**src/rtl/key_event_gen.sv**
```systemverilog
// -----------------------------------------------------------------------------
// key_event_gen
// Input conditioning for the bath-heater function buttons. Each raw button is
// synchronised, debounced and turned into clean single-cycle events. A one-hot
// filtered pulse vector is also produced so that the downstream mode FSM only
// ever sees at most one key event per cycle.
//
// Ports
//   clk          : system clock (50 MHz)
//   rst          : synchronous, active-high reset
//   key_in       : raw asynchronous button levels, 1 = pressed
//   key_level    : debounced level per key
//   key_pulse    : one-cycle pulse on each debounced 0->1 transition
//   key_onehot   : key_pulse when exactly one bit was set, else 0 (lags by 1)
//   key_conflict : one-cycle flag, two or more key_pulse bits set together
//   key_long     : one-cycle pulse once a key has been held LONG_CYCLES
// -----------------------------------------------------------------------------
module key_event_gen #(
   parameter int N_KEYS      = 5,
   parameter int DB_CYCLES   = 1000000,
   parameter int DB_W        = 20,
   parameter int LONG_CYCLES = 100000000,
   parameter int LONG_W      = 27
) (
   input  logic              clk,
   input  logic              rst,
   input  logic [N_KEYS-1:0] key_in,
   output logic [N_KEYS-1:0] key_level,
   output logic [N_KEYS-1:0] key_pulse,
   output logic [N_KEYS-1:0] key_onehot,
   output logic              key_conflict,
   output logic [N_KEYS-1:0] key_long
);

   localparam logic [DB_W-1:0]   DB_LAST   = DB_W'(DB_CYCLES - 1);
   localparam logic [LONG_W-1:0] LONG_LAST = LONG_W'(LONG_CYCLES - 1);

   logic [N_KEYS-1:0] w_level;
   logic [N_KEYS-1:0] w_pulse;
   logic [N_KEYS-1:0] w_long;

   genvar gi;
   generate
      for (gi = 0; gi < N_KEYS; gi++) begin : g_key
         logic              r_ff1;
         logic              r_ff2;
         logic [DB_W-1:0]   r_db_cnt;
         logic              r_level;
         logic              r_level_d;
         logic              r_level_d2;
         logic              r_pulse;
         logic [LONG_W-1:0] r_hold;
         logic              r_fired;
         logic              r_long;

         // Two-flop synchroniser followed by a symmetric debounce counter.
         // Any sample that agrees with the current level restarts the count.
         always_ff @(posedge clk) begin
            if (rst) begin
               r_ff1    <= 1'b0;
               r_ff2    <= 1'b0;
               r_db_cnt <= '0;
               r_level  <= 1'b0;
            end else begin
               r_ff1 <= key_in[gi];
               r_ff2 <= r_ff1;
               if (r_ff2 == r_level) begin
                  r_db_cnt <= '0;
               end else if (r_db_cnt == DB_LAST) begin
                  r_level  <= r_ff2;
                  r_db_cnt <= '0;
               end else begin
                  r_db_cnt <= r_db_cnt + DB_W'(1);
               end
            end
         end

         // Rising-edge detect on the debounced level. The second delay stage
         // feeds the hold counter so that key_long lands LONG_CYCLES+1 cycles
         // after key_pulse.
         always_ff @(posedge clk) begin
            if (rst) begin
               r_level_d  <= 1'b0;
               r_level_d2 <= 1'b0;
               r_pulse    <= 1'b0;
            end else begin
               r_level_d  <= r_level;
               r_level_d2 <= r_level_d;
               r_pulse    <= r_level & ~r_level_d;
            end
         end

         // Long-press detector: counts while held, fires once, then freezes
         // until the key is released (level low clears both count and flag).
         always_ff @(posedge clk) begin
            if (rst) begin
               r_hold  <= '0;
               r_fired <= 1'b0;
               r_long  <= 1'b0;
            end else begin
               r_long <= 1'b0;
               if (!r_level_d2) begin
                  r_hold  <= '0;
                  r_fired <= 1'b0;
               end else if (!r_fired) begin
                  if (r_hold == LONG_LAST) begin
                     r_long  <= 1'b1;
                     r_fired <= 1'b1;
                  end else begin
                     r_hold <= r_hold + LONG_W'(1);
                  end
               end
            end
         end

         assign w_level[gi] = r_level;
         assign w_pulse[gi] = r_pulse;
         assign w_long[gi]  = r_long;
      end
   endgenerate

   // Exactly-one test: non-zero and clearing the lowest set bit leaves zero.
   logic w_any;
   logic w_single;
   assign w_any    = |w_pulse;
   assign w_single = w_any && ((w_pulse & (w_pulse - N_KEYS'(1))) == '0);

   logic [N_KEYS-1:0] r_onehot;
   logic              r_conflict;

   always_ff @(posedge clk) begin
      if (rst) begin
         r_onehot   <= '0;
         r_conflict <= 1'b0;
      end else begin
         r_onehot   <= w_single ? w_pulse : '0;
         r_conflict <= w_any && !w_single;
      end
   end

   assign key_level    = w_level;
   assign key_pulse    = w_pulse;
   assign key_onehot   = r_onehot;
   assign key_conflict = r_conflict;
   assign key_long     = w_long;

endmodule
```
**config.mk**
```make
export PLATFORM = asap7
export DESIGN_NAME = key_event_gen
export DESIGN_NICKNAME = d
export VERILOG_FILES = /design/src/rtl/key_event_gen.sv
export SDC_FILE = /design/constraint.sdc
export NUM_CORES = 1
export LEC_CHECK = 0
export ABC_CLOCK_PERIOD_IN_PS = 500
export BUFFER_PORTS_ARGS = -buffer_cell BUFx2_ASAP7_75t_R
export CORE_MARGIN = 1.2
export CORE_UTILIZATION = 25
export CORNER = TC
export CTS_CLUSTER_SIZE = 40
export DETAILED_ROUTE_END_ITERATION = 8
export PLACE_DENSITY = 0.38
export SLEW_MARGIN = 10
export SYNTH_ARGS = -nofsm -noshare
export SYNTH_HDL_FRONTEND = slang
export SYNTH_SLANG_ARGS = --single-unit
```
**constraint.sdc**
```tcl
# times in ps, capacitances in fF
create_clock -name clk -period 500 [get_ports clk]
set_input_delay 25 -clock clk [delete_from_list [all_inputs] [get_ports clk]]
set_output_delay 25 -clock clk [all_outputs]
set_load 0.5 [all_outputs]
```
==> out/metrics.cfg, run 1 <==
[placed_design]
gp_congestion = 0.530
dp_slack_ps = 128
place_hpwl_mm = 2.12
dp_cells = 1545
placed_area_sq_um = 186
port_buffers = 27

[setup_path]
cp_data_required_time_ps = 579
worstPathCellList = OR5x1, OR2x2, INVx1, AND5x1, NOR3x1, OA211x2
crit_type = reg -> reg
arrival_ps = 452
cp_max_fo = 20
end_kind = register
slowest_stage = OA211x2
r2r_setup_slack_ps = 127
cp_slowest_stage_delay_ps = 74
start_kind = register

[synthesis]
synthTopCellsByArea = DFFHQNx1 (45%), AND3x1 (6.7%), NAND2x1 (5.6%), OR3x1 (5.2%), XOR2x2 (5.0%)
ys_ff_latch = 281
synth_top_area_cell = DFFHQNx1
yosys.area.top_type_share_pct = 45.5
syn_area_sq_um = 180
netlist_instances = 1316
synth_cell_types = 29
synth_comb_area_leader = simple AND/OR/NAND/NOR gates
seq_area_frac_synth_pct = 45.5
synthSimpleGateAreaFrac_pct = 36.9
synth_compound_area_share_pct = 6.50
synthAdderAreaFrac_pct = 0.0728
synth_xor_xnor_area_share_pct = 6.95
syn_area_per_cell_sq_um = 0.137
syn_nets = 1323
ys.warnings.count = 1

[layout]
layout_common_cells = DFFHQNx1 (281), AND3x1 (139), NAND2x1 (116), OR3x1 (108)
drive_above_1_share_pct = 25.7
area_delta_synth_final_pct = 8.12
antenna_cells = 0
layout_commonest_cell = DFFHQNx1
fin_area_sq_um = 195
fin_cells = 1595
nets = 1345

[route]
dr.pass1.iters = 4
via_count = 10700
drcViolationCount = 0
wl_per_cell_um = 1.93
wirelength_mm = 3.08
dr_wl_m4_um = 119
wl_m3_mm = 1.43
vias_per_cell = 6.74
m2_length_mm = 1.45
postRouteAntennaNets = 0
drt_iter0_drc = 172

[sta]
finalSetupViolCount = 0
min_period_ps = 373
timing.fmax_ghz = 2.68
postLayoutSetupSlackWorst_ps = 127
setup_tns_ps = 0
worst_pin_slew_ps = 212
max_slew_margin_pct = 33.8
finClkSkew_ps = 8.84
finalHoldViolations = 0
whs_ps = 7.89
slew_viol_final = 0
post-route-period-util_pct = 74.6
rsz0062_at_grt = no

[die]
die_w_um = 29.3
fp-row-count = 98
start_util_pct = 25.4
coreArea_sq_um = 709
die_h_um = 29.3
io_pins = 28
dieArea_sq_um = 856

[power]
p_per_area_nw_per_um2 = 6220
p_leak_nw = 177
vdd_ir_drop_max_mv = 2.73

[clock_tree]
cts_max_level = 1
clk_latency_ps = 89
clk_pin_slew_worst_paths_ps = 18
clockRootBuffer = BUFx8
clock_path_buffers = 3
cts_tree = done
cts-buffers-inserted = 19
clkSinkCount = 281
postCtsResizedCells = 0

[min_path]
holdCritPathClass = in -> reg

[global_routing]
grt_pass1_vias = 10100
track_usage_pct = 4.22
grt_pass1_wl_mm = 4.96
grt_max_degree = 30
grt-ovfl-total = 0

[run]
maxCapViolCount = 0

[status]
status = completed

-- report_power, final --
group,internal (mW),switching [mW]
Sequential,0.669,0.00120
Combinational,0.00478,0.00556
Clock,0.283,0.248
Total,0.957,0.254
-- worst paths after layout --
check / cells past startpoint / startpoint / endpoint
worst max register to register: 6 / g_key[2].r_db_cnt[0] / g_key[2].r_db_cnt[18]
worst max-delay path: 6 / g_key[2].r_db_cnt[0] / g_key[2].r_db_cnt[18]
worst min register to register: 1 / g_key[1].r_level_d / g_key[1].r_level_d2
worst min-delay path: 3 / rst / g_key[2].r_level_d2
-- state kept, by name, indices dropped and copies added, names as in the netlist --
register / count
g_key.r_fired: 5
g_key.r_db_cnt: 100
g_key.r_ff2: 5
g_key.r_level_d2: 5
g_key.r_hold: 135
g_key.r_pulse: 5
g_key.r_level: 5
g_key.r_level_d: 5
key_onehot: 5
g_key.r_ff1: 5
g_key.r_long: 5
key_conflict: 1
-- layer usage --
| metal | track usage (%) | vias up | part of all wire (%) |
|---|---|---|---|
| M5 | 0.785 | 0 | 2.3 |
| M4 | 1.03 | 50 | 3.9 |
| M7 | 0 | - | 0 |
| M3 | 8.27 | 209 | 47 |
| M2 | 10.5 | 5917 | 47 |
| M6 | 0 | 0 | 0 |
| M1 | - | 4571 | - |
-- synth_stat cells --
library cell,n
INVx1,94
BUFx2,43
OR5x1,41
OA211x2,20
AO221x1,3
XNOR2x1,1
NAND2x1,116
XOR2x2,56
OR4x1,55
NOR3x1,11
AO21x1,10
OR2x2,68
AND4x1,21
AOI211x1,2
OR3x1,108
OA31x2,2
BUFx3,2
OAI21x1,46
XNOR2x2,21
DFFHQNx1,281
AND2x2,94
NOR2x1,50
MAJx2,1
AND5x1,15
NAND3x1,1
OA21x2,5
AND3x1,139
AOI21x1,8
AO31x2,2
-- cells by family (layout without fill, tap and decap cells) --
kind of cell | after synthesis | in the layout
AOI/OAI and AO/OA | 98 | 98
xor gates and xnor gates | 78 | 78
adders and majority gates | 1 | 1
buffers and inverters | 139 | 172
DFF | 281 | 281
and+or+nand+nor | 719 | 719
-- critical path: cells and delay by family (launching register included) --
kind / cells / cell delay [ps]
flip-flops: 1 / 66
AO/OA/AOI/OAI: 1 / 74
AND/OR/NAND/NOR: 4 / 212
buffers and inverters: 1 / 10
-- layout make-up --
class,instances,area [sq um]
clock buffers,27,6.69
repair buffers,46,3.37
inverters,94,4.11
fillers,3163,514
clock inverters,5,0.714
flip-flops and latches,281,81.9
multi-input cells,896,90.9
well taps,246,7.17
-- what timing repair did --
item / CTS / global route
setup buffers: 0 / 0
setup endpoints to repair: 0 / 0
hold buffers: 18 / 0
hold endpoints to repair: 12 / 0
-- through the flow --
stage	util, %	total power, mW
2_1_floorplan	-	0.699
3_3_place_gp	26.3	0.700
3_5_place_dp	26.3	0.700
4_1_cts	27.5	1.23
5_1_grt	27.5	1.25
6_report	27.5	1.21
Note: power is estimated with default switching activity, not from simulation.
==> inputs of run 2 (changes only) <==
- ABC_CLOCK_PERIOD_IN_PS: 500 -> 310
- PLACE_DENSITY: 0.38 -> 0.39
- clock period: 500 -> 310 ps (I/O delays scaled with it)
==> run 2 against run 1 <==
The flow now finishes with violations (setup timing). Highest routed layer unchanged. Critical endpoint is now g_key[1].r_hold[15]. Sequential share of layout area down 4.2 points. First-iteration DRC count up 3.5%. Sequential power up 61%. Via count up 9.3%. Count of clock-buffer cells in the layout unchanged. Core utilization up 3.1 points. Hold slack better by 4.8 ps. Fmax up 15%. Total power up 65%. Cell count up 15%. Register-to-register slack worse by 140 ps. Critical path type unchanged.
==> out/metrics.cfg, run 2 (synthesis gave the netlist of run 1 again) <==
[status]
status = finished, violations left
failed_checks = setup timing

[die]
fp-row-count = 98  ; unchanged
dieArea_sq_um = 856  ; unchanged
coreArea_sq_um = 709  ; unchanged
die_w_um = 29.3  ; unchanged
io_pins = 28  ; unchanged
die_h_um = 29.3  ; unchanged
start_util_pct = 25.4  ; unchanged

[sta]
slew_viol_final = 0  ; unchanged
rsz0062_at_grt = yes
setup_tns_ps = -55.5  ; -55.5 ps
worst_pin_slew_ps = 84.7  ; -127 ps
timing.fmax_ghz = 3.08  ; +15%
finalSetupViolCount = 12  ; +12
finClkSkew_ps = 8.15  ; -0.691 ps
postLayoutSetupSlackWorst_ps = -14.5  ; -142 ps
finalHoldViolations = 0  ; unchanged
max_slew_margin_pct = 73.5  ; +40 points
min_period_ps = 325  ; -48.3 ps
post-route-period-util_pct = 105  ; +30 points

[min_path]
hold_depth = 6  ; +3
holdCritPathClass = in -> reg

[clock_tree]
cts-buffers-inserted = 18  ; -1
cts_tree = done
cts_max_level = 1  ; unchanged
clockRootBuffer = BUFx8
clk_pin_slew_worst_paths_ps = 16  ; -2 ps
clk_latency_ps = 88  ; about the same
clkSinkCount = 281  ; unchanged
clock_path_buffers = 3  ; unchanged

[placed_design]
placed_area_sq_um = 204  ; +9.4%
gp_congestion = 0.529  ; -0.21%
dp_cells = 1742  ; +13%
port_buffers = 27  ; unchanged
place_hpwl_mm = 2.34  ; +11%

[global_routing]
grt-ovfl-total = 0  ; unchanged
grt_pass1_wl_mm = 5.37  ; +8.4%
grt_pass1_vias = 11200  ; +11%
track_usage_pct = 4.57  ; +0.35 points
grt_max_degree = 30  ; unchanged

[route]
drt_iter0_drc = 178  ; +3.5%
via_count = 11700  ; +9.3%
postRouteAntennaNets = 0  ; unchanged
wirelength_mm = 3.32  ; +7.8%
dr.pass1.iters = 3  ; -1
vias_per_cell = 6.42  ; -4.7%
wl_per_cell_um = 1.82  ; -6.0%
drcViolationCount = 0  ; unchanged

[layout]
largest-register = g_key.r_hold
nets = 1578  ; +17%
top_regs = g_key.r_hold x135, g_key.r_db_cnt x100
area_delta_synth_final_pct = 20.2
fin_cells = 1829  ; +15%
n_fill_cell = 3264  ; +3.2%
layout_common_cells = DFFHQNx1 (281), BUFx3 (223), AND3x1 (138), NAND2x1 (115), OR3x1 (106)
fin_area_sq_um = 217  ; +11%
fin_util_pct = 30.6  ; +3.1 points
largest_reg_flops = 135  ; unchanged
drive_above_1_share_pct = 37.0  ; +11 points
layout_commonest_cell = DFFHQNx1
antenna_cells = 0  ; unchanged

[power]
seqPwrFrac_pct = 54.1  ; -1.2 points
switching_share_pct = 20.4  ; -0.63 points
pwr-share-comb_pct = 1.2  ; +0.3 points
p_leak_nw = 226  ; +28%
p_total_mw = 1.99  ; +65%
p_per_area_nw_per_um2 = 9210  ; +48%
vdd_ir_drop_max_mv = 4.94  ; +81%
power.internal_mw = 1.59  ; +66%
pwr-share-clk_pct = 44.7  ; +0.9 points
power.switching_uw = 406  ; +60%

[setup_path]
end_kind = register
arrival_ps = 398  ; -54 ps
start_kind = register
cp_data_required_time_ps = 384  ; -196 ps
crit_type = reg -> reg
reg2regPathDepth = 7  ; +1
cp_max_fo = 4  ; -80%

[run]
maxCapViolCount = 0  ; unchanged

-- run 2: layout make-up --
cell class | count | area [sq um] | share of cell area (%)
Clock buffer | 27 | 7.26 | 3.35
Clock inverter | 5 | 0.365 | 0.168
Multi-Input combinational cell | 899 | 92.1 | 42.5
Timing Repair Buffer | 277 | 23.7 | 10.9
Sequential cell | 281 | 81.9 | 37.8
Inverter | 94 | 4.11 | 1.90
Tap cell | 246 | 7.17 | 3.31
-- run 2: worst paths after layout --
path                         endpoint  slack (ps)                from
hold reg to reg        g_key[1].r_ff2          46      g_key[1].r_ff1
hold / removal         g_key[4].r_ff1          13           key_in[4]
setup / recovery  g_key[1].r_hold[15]         -15  g_key[1].r_hold[3]
setup reg to reg  g_key[1].r_hold[15]         -15  g_key[1].r_hold[3]
-- run 2: repair_timing --
action,CTS,global route
hold buffers,23,0
hold endpoints to repair,9,0
setup buffers,13,14
gates cloned,0,5
resized for setup,0,8
setup endpoints to repair,42,71
pin swaps,20,35
-- run 2: power by group through the flow --
stage               Clock, mW  Sequential (mW)  Combinational [mW]
floorplan                   0             1.12              0.0117
global placement            0             1.12              0.0171
detailed placement          0             1.12              0.0171
CTS                     0.916             1.08              0.0223
global route            0.951             1.08              0.0248
finish                  0.891             1.08              0.0233
-- run 2: critical path: stages (launching register included) --
cell and delay [ps]:
DFFHQNx1 54, OR4x1 50, OR5x1 55, BUFx3 26, OR3x1 32, OR3x1 39
XOR2x2 36, AND2x2 19
-- run 2: stage by stage --
step,setup slack [ps],hold slack (ps)
2_1_floorplan,-32.0,21.5
6_report,-14.5,12.7
5_1_grt,-25.4,7.83
3_3_place_gp,-18.1,38.3
4_1_cts,-14.3,6.42
3_5_place_dp,-17.7,38.2
-- run 2: per-layer routing --
layer	vias to the layer above	routed length (um)	track usage [%]
M1	5042	-	-
M2	6452	1570	11.3
M3	205	1550	9.05
M4	46	126	1.01
M5	0	78	0.854
M6	0	0	0
M7	-	0	0
==> inputs of run 3 (changes only) <==
- BUFFER_PORTS_ARGS: -buffer_cell BUFx2_ASAP7_75t_R -> not set
- DONT_BUFFER_PORTS: not set -> 1
==> run 3 against run 2 <==
The flow still finishes with violations (setup timing). Global-route usage barely moved. Via count rose by 0.18%. Hold slack improved by 0.75 ps. First-iteration DRC count rose by 1.7%. Clock power rose by 2.2%.
==> out/metrics.cfg, run 3 (synthesis gave the netlist of run 1 again) <==
[die]
die_w_um = 29.3  ; unchanged
fp-row-count = 98  ; unchanged
start_util_pct = 25.4  ; unchanged
dieArea_sq_um = 856  ; unchanged
die_h_um = 29.3  ; unchanged
coreArea_sq_um = 709  ; unchanged
io_pins = 28  ; unchanged

[placed_design]
dp_slack_ps = -33.8  ; -16.1 ps
place_hpwl_mm = 2.33  ; -0.37%
port_buffers = 0  ; -100%
gp_congestion = 0.533  ; +0.76%

[power]
p_total_mw = 2.01  ; +1.0%
p_leak_nw = 230  ; +1.9%
vdd_ir_drop_max_mv = 5.17  ; +4.6%
p_per_area_nw_per_um2 = 9210  ; about the same

[sta]
finalHoldViolations = 0  ; unchanged
max_slew_margin_pct = 26.4  ; -47 points
timing.fmax_ghz = 3.17  ; +3.0%
post-route-period-util_pct = 102  ; -3.0 points
finClkSkew_ps = 7.57  ; -0.576 ps
rsz0062_at_grt = yes
slew_viol_final = 0  ; unchanged
finalSetupViolCount = 11  ; -1
worst_pin_slew_ps = 235  ; +151 ps
min_period_ps = 315  ; -9.38 ps
postLayoutSetupSlackWorst_ps = -5.13  ; +9.38 ps

[layout]
seq_area_sq_um = 81.9  ; unchanged
nets = 1601  ; +1.5%
drive_above_1_share_pct = 38.2  ; +1.2 points
layout_common_cells = DFFHQNx1 (281), BUFx3 (223), AND3x1 (137), NAND2x1 (116), OR3x1 (107)
largest_reg_flops = 135  ; unchanged
top_regs = g_key.r_hold x135, g_key.r_db_cnt x100
multi_input_area_sq_um = 92.2  ; +0.13%
n_fill_cell = 3245  ; -0.58%
area_delta_synth_final_pct = 21.4
largest-register = g_key.r_hold
layout_commonest_cell = DFFHQNx1
antenna_cells = 0  ; unchanged

[global_routing]
globalRoute.busiestLayer = M2
grt_pass1_wl_mm = 5.36  ; -0.17%
grt_max_degree = 32  ; +6.7%
grt_pass1_vias = 11300  ; +0.68%
grt-ovfl-total = 0  ; unchanged
use_m2_pct = 11.1  ; -0.23 points
use_m4_pct = 1.14  ; +0.13 points
m3_usage_pct = 9.35  ; +0.30 points
track_usage_pct = 4.60  ; +0.026 points

[route]
wirelength_mm = 3.34  ; +0.66%
dr.pass1.iters = 4  ; +1
wl_per_cell_um = 1.80  ; -0.59%
postRouteAntennaNets = 0  ; unchanged
via_count = 11800  ; +0.18%
drcViolationCount = 0  ; unchanged
vias_per_cell = 6.35  ; -1.1%
drt_iter0_drc = 181  ; +1.7%

[clock_tree]
cts_tree = done
clock_path_buffers = 3  ; unchanged
clkSinkCount = 281  ; unchanged
clk_pin_slew_worst_paths_ps = 16  ; about the same
cts-buffers-inserted = 18  ; unchanged
clockRootBuffer = BUFx8
cts_max_level = 1  ; unchanged
clk_latency_ps = 87  ; about the same

[setup_path]
crit_type = reg -> reg
cp_data_required_time_ps = 385  ; about the same
end_kind = register
start_kind = register
cp_max_fo = 5  ; +1
arrival_ps = 390  ; -8 ps

[status]
failed_checks = setup timing
status = finished, violations left

[run]
maxCapViolCount = 0  ; unchanged

[min_path]
holdCritPathClass = in -> reg

## run 3: cell count changes in the layout (fill, tap and decap cells not counted), sizes merged
| cell | before | now |
|---|---|---|
| BUF | 304 | 332 |
| NOR3 | 14 | 13 |
| INV | 99 | 95 |
## run 3: path summary, 6_finish.rpt
path / slack (ps) / endpoint / start / cells after the start
worst min register to register: 58 / g_key[3].r_pulse / g_key[3].r_level_d / 1
worst max-delay path: -5 / g_key[3].r_hold[4] / g_key[3].r_hold[0] / 7
worst max register to register: -5 / g_key[3].r_hold[4] / g_key[3].r_hold[0] / 7
worst min-delay path: 13 / g_key[0].r_ff1 / key_in[0] / 6
## run 3: layout make-up
cell class	instances	area share [%]
clock inverters	1	0.0333
repair buffers	301	11.7
clock buffers	31	3.55
multi-input cells	898	42.1
well taps	246	3.28
flip-flops and latches	281	37.4
inverters	94	1.88
## run 3: power by group
group | total (mW) | switching [mW] | internal (mW)
clock network | 0.911 | 0.391 | 0.520
logic | 0.0237 | 0.0119 | 0.0117
registers | 1.08 | 0.00145 | 1.08
total | 2.01 | 0.405 | 1.61
## run 3: critical path, cell delays in order (launching register included)
cell and delay (ps):
DFFHQNx1 53, OR5x1 57, BUFx3 26, OR3x1 35, OR4x1 55, NAND2x1 24, BUFx3 25, OA211x2 27
## run 3: what timing repair did
item | 4_1_cts | 5_1_grt
setup buffers | 9 | 21
endpoints found under the hold margin | 173 | 0
resized for setup | 0 | 15
hold buffers | 73 | 0
setup endpoints to repair | 24 | 104
gates cloned | 0 | 4
pin swaps | 32 | 43
## run 3: through the flow
step	hold slack, ps	TNS, ps	std cells	utilization, %	area [sq um]
finish	13.4	-31.8	1852	30.9	219
detailed placement	21.7	-240	1713	28.4	202
global route	6.90	-188	1852	30.9	219
floorplan	21.5	-486	1316	-	180
global placement	21.7	-237	1713	28.4	202
CTS	5.57	-92.1	1827	30.4	216
## run 3: metal layers
metal,vias to the layer above,share of wire [%],wire (um)
M7,-,0,0
M1,5084,-,-
M6,0,0,0
M3,240,48,1590
M4,48,4.4,147
M5,0,1.8,59
M2,6394,46,1540
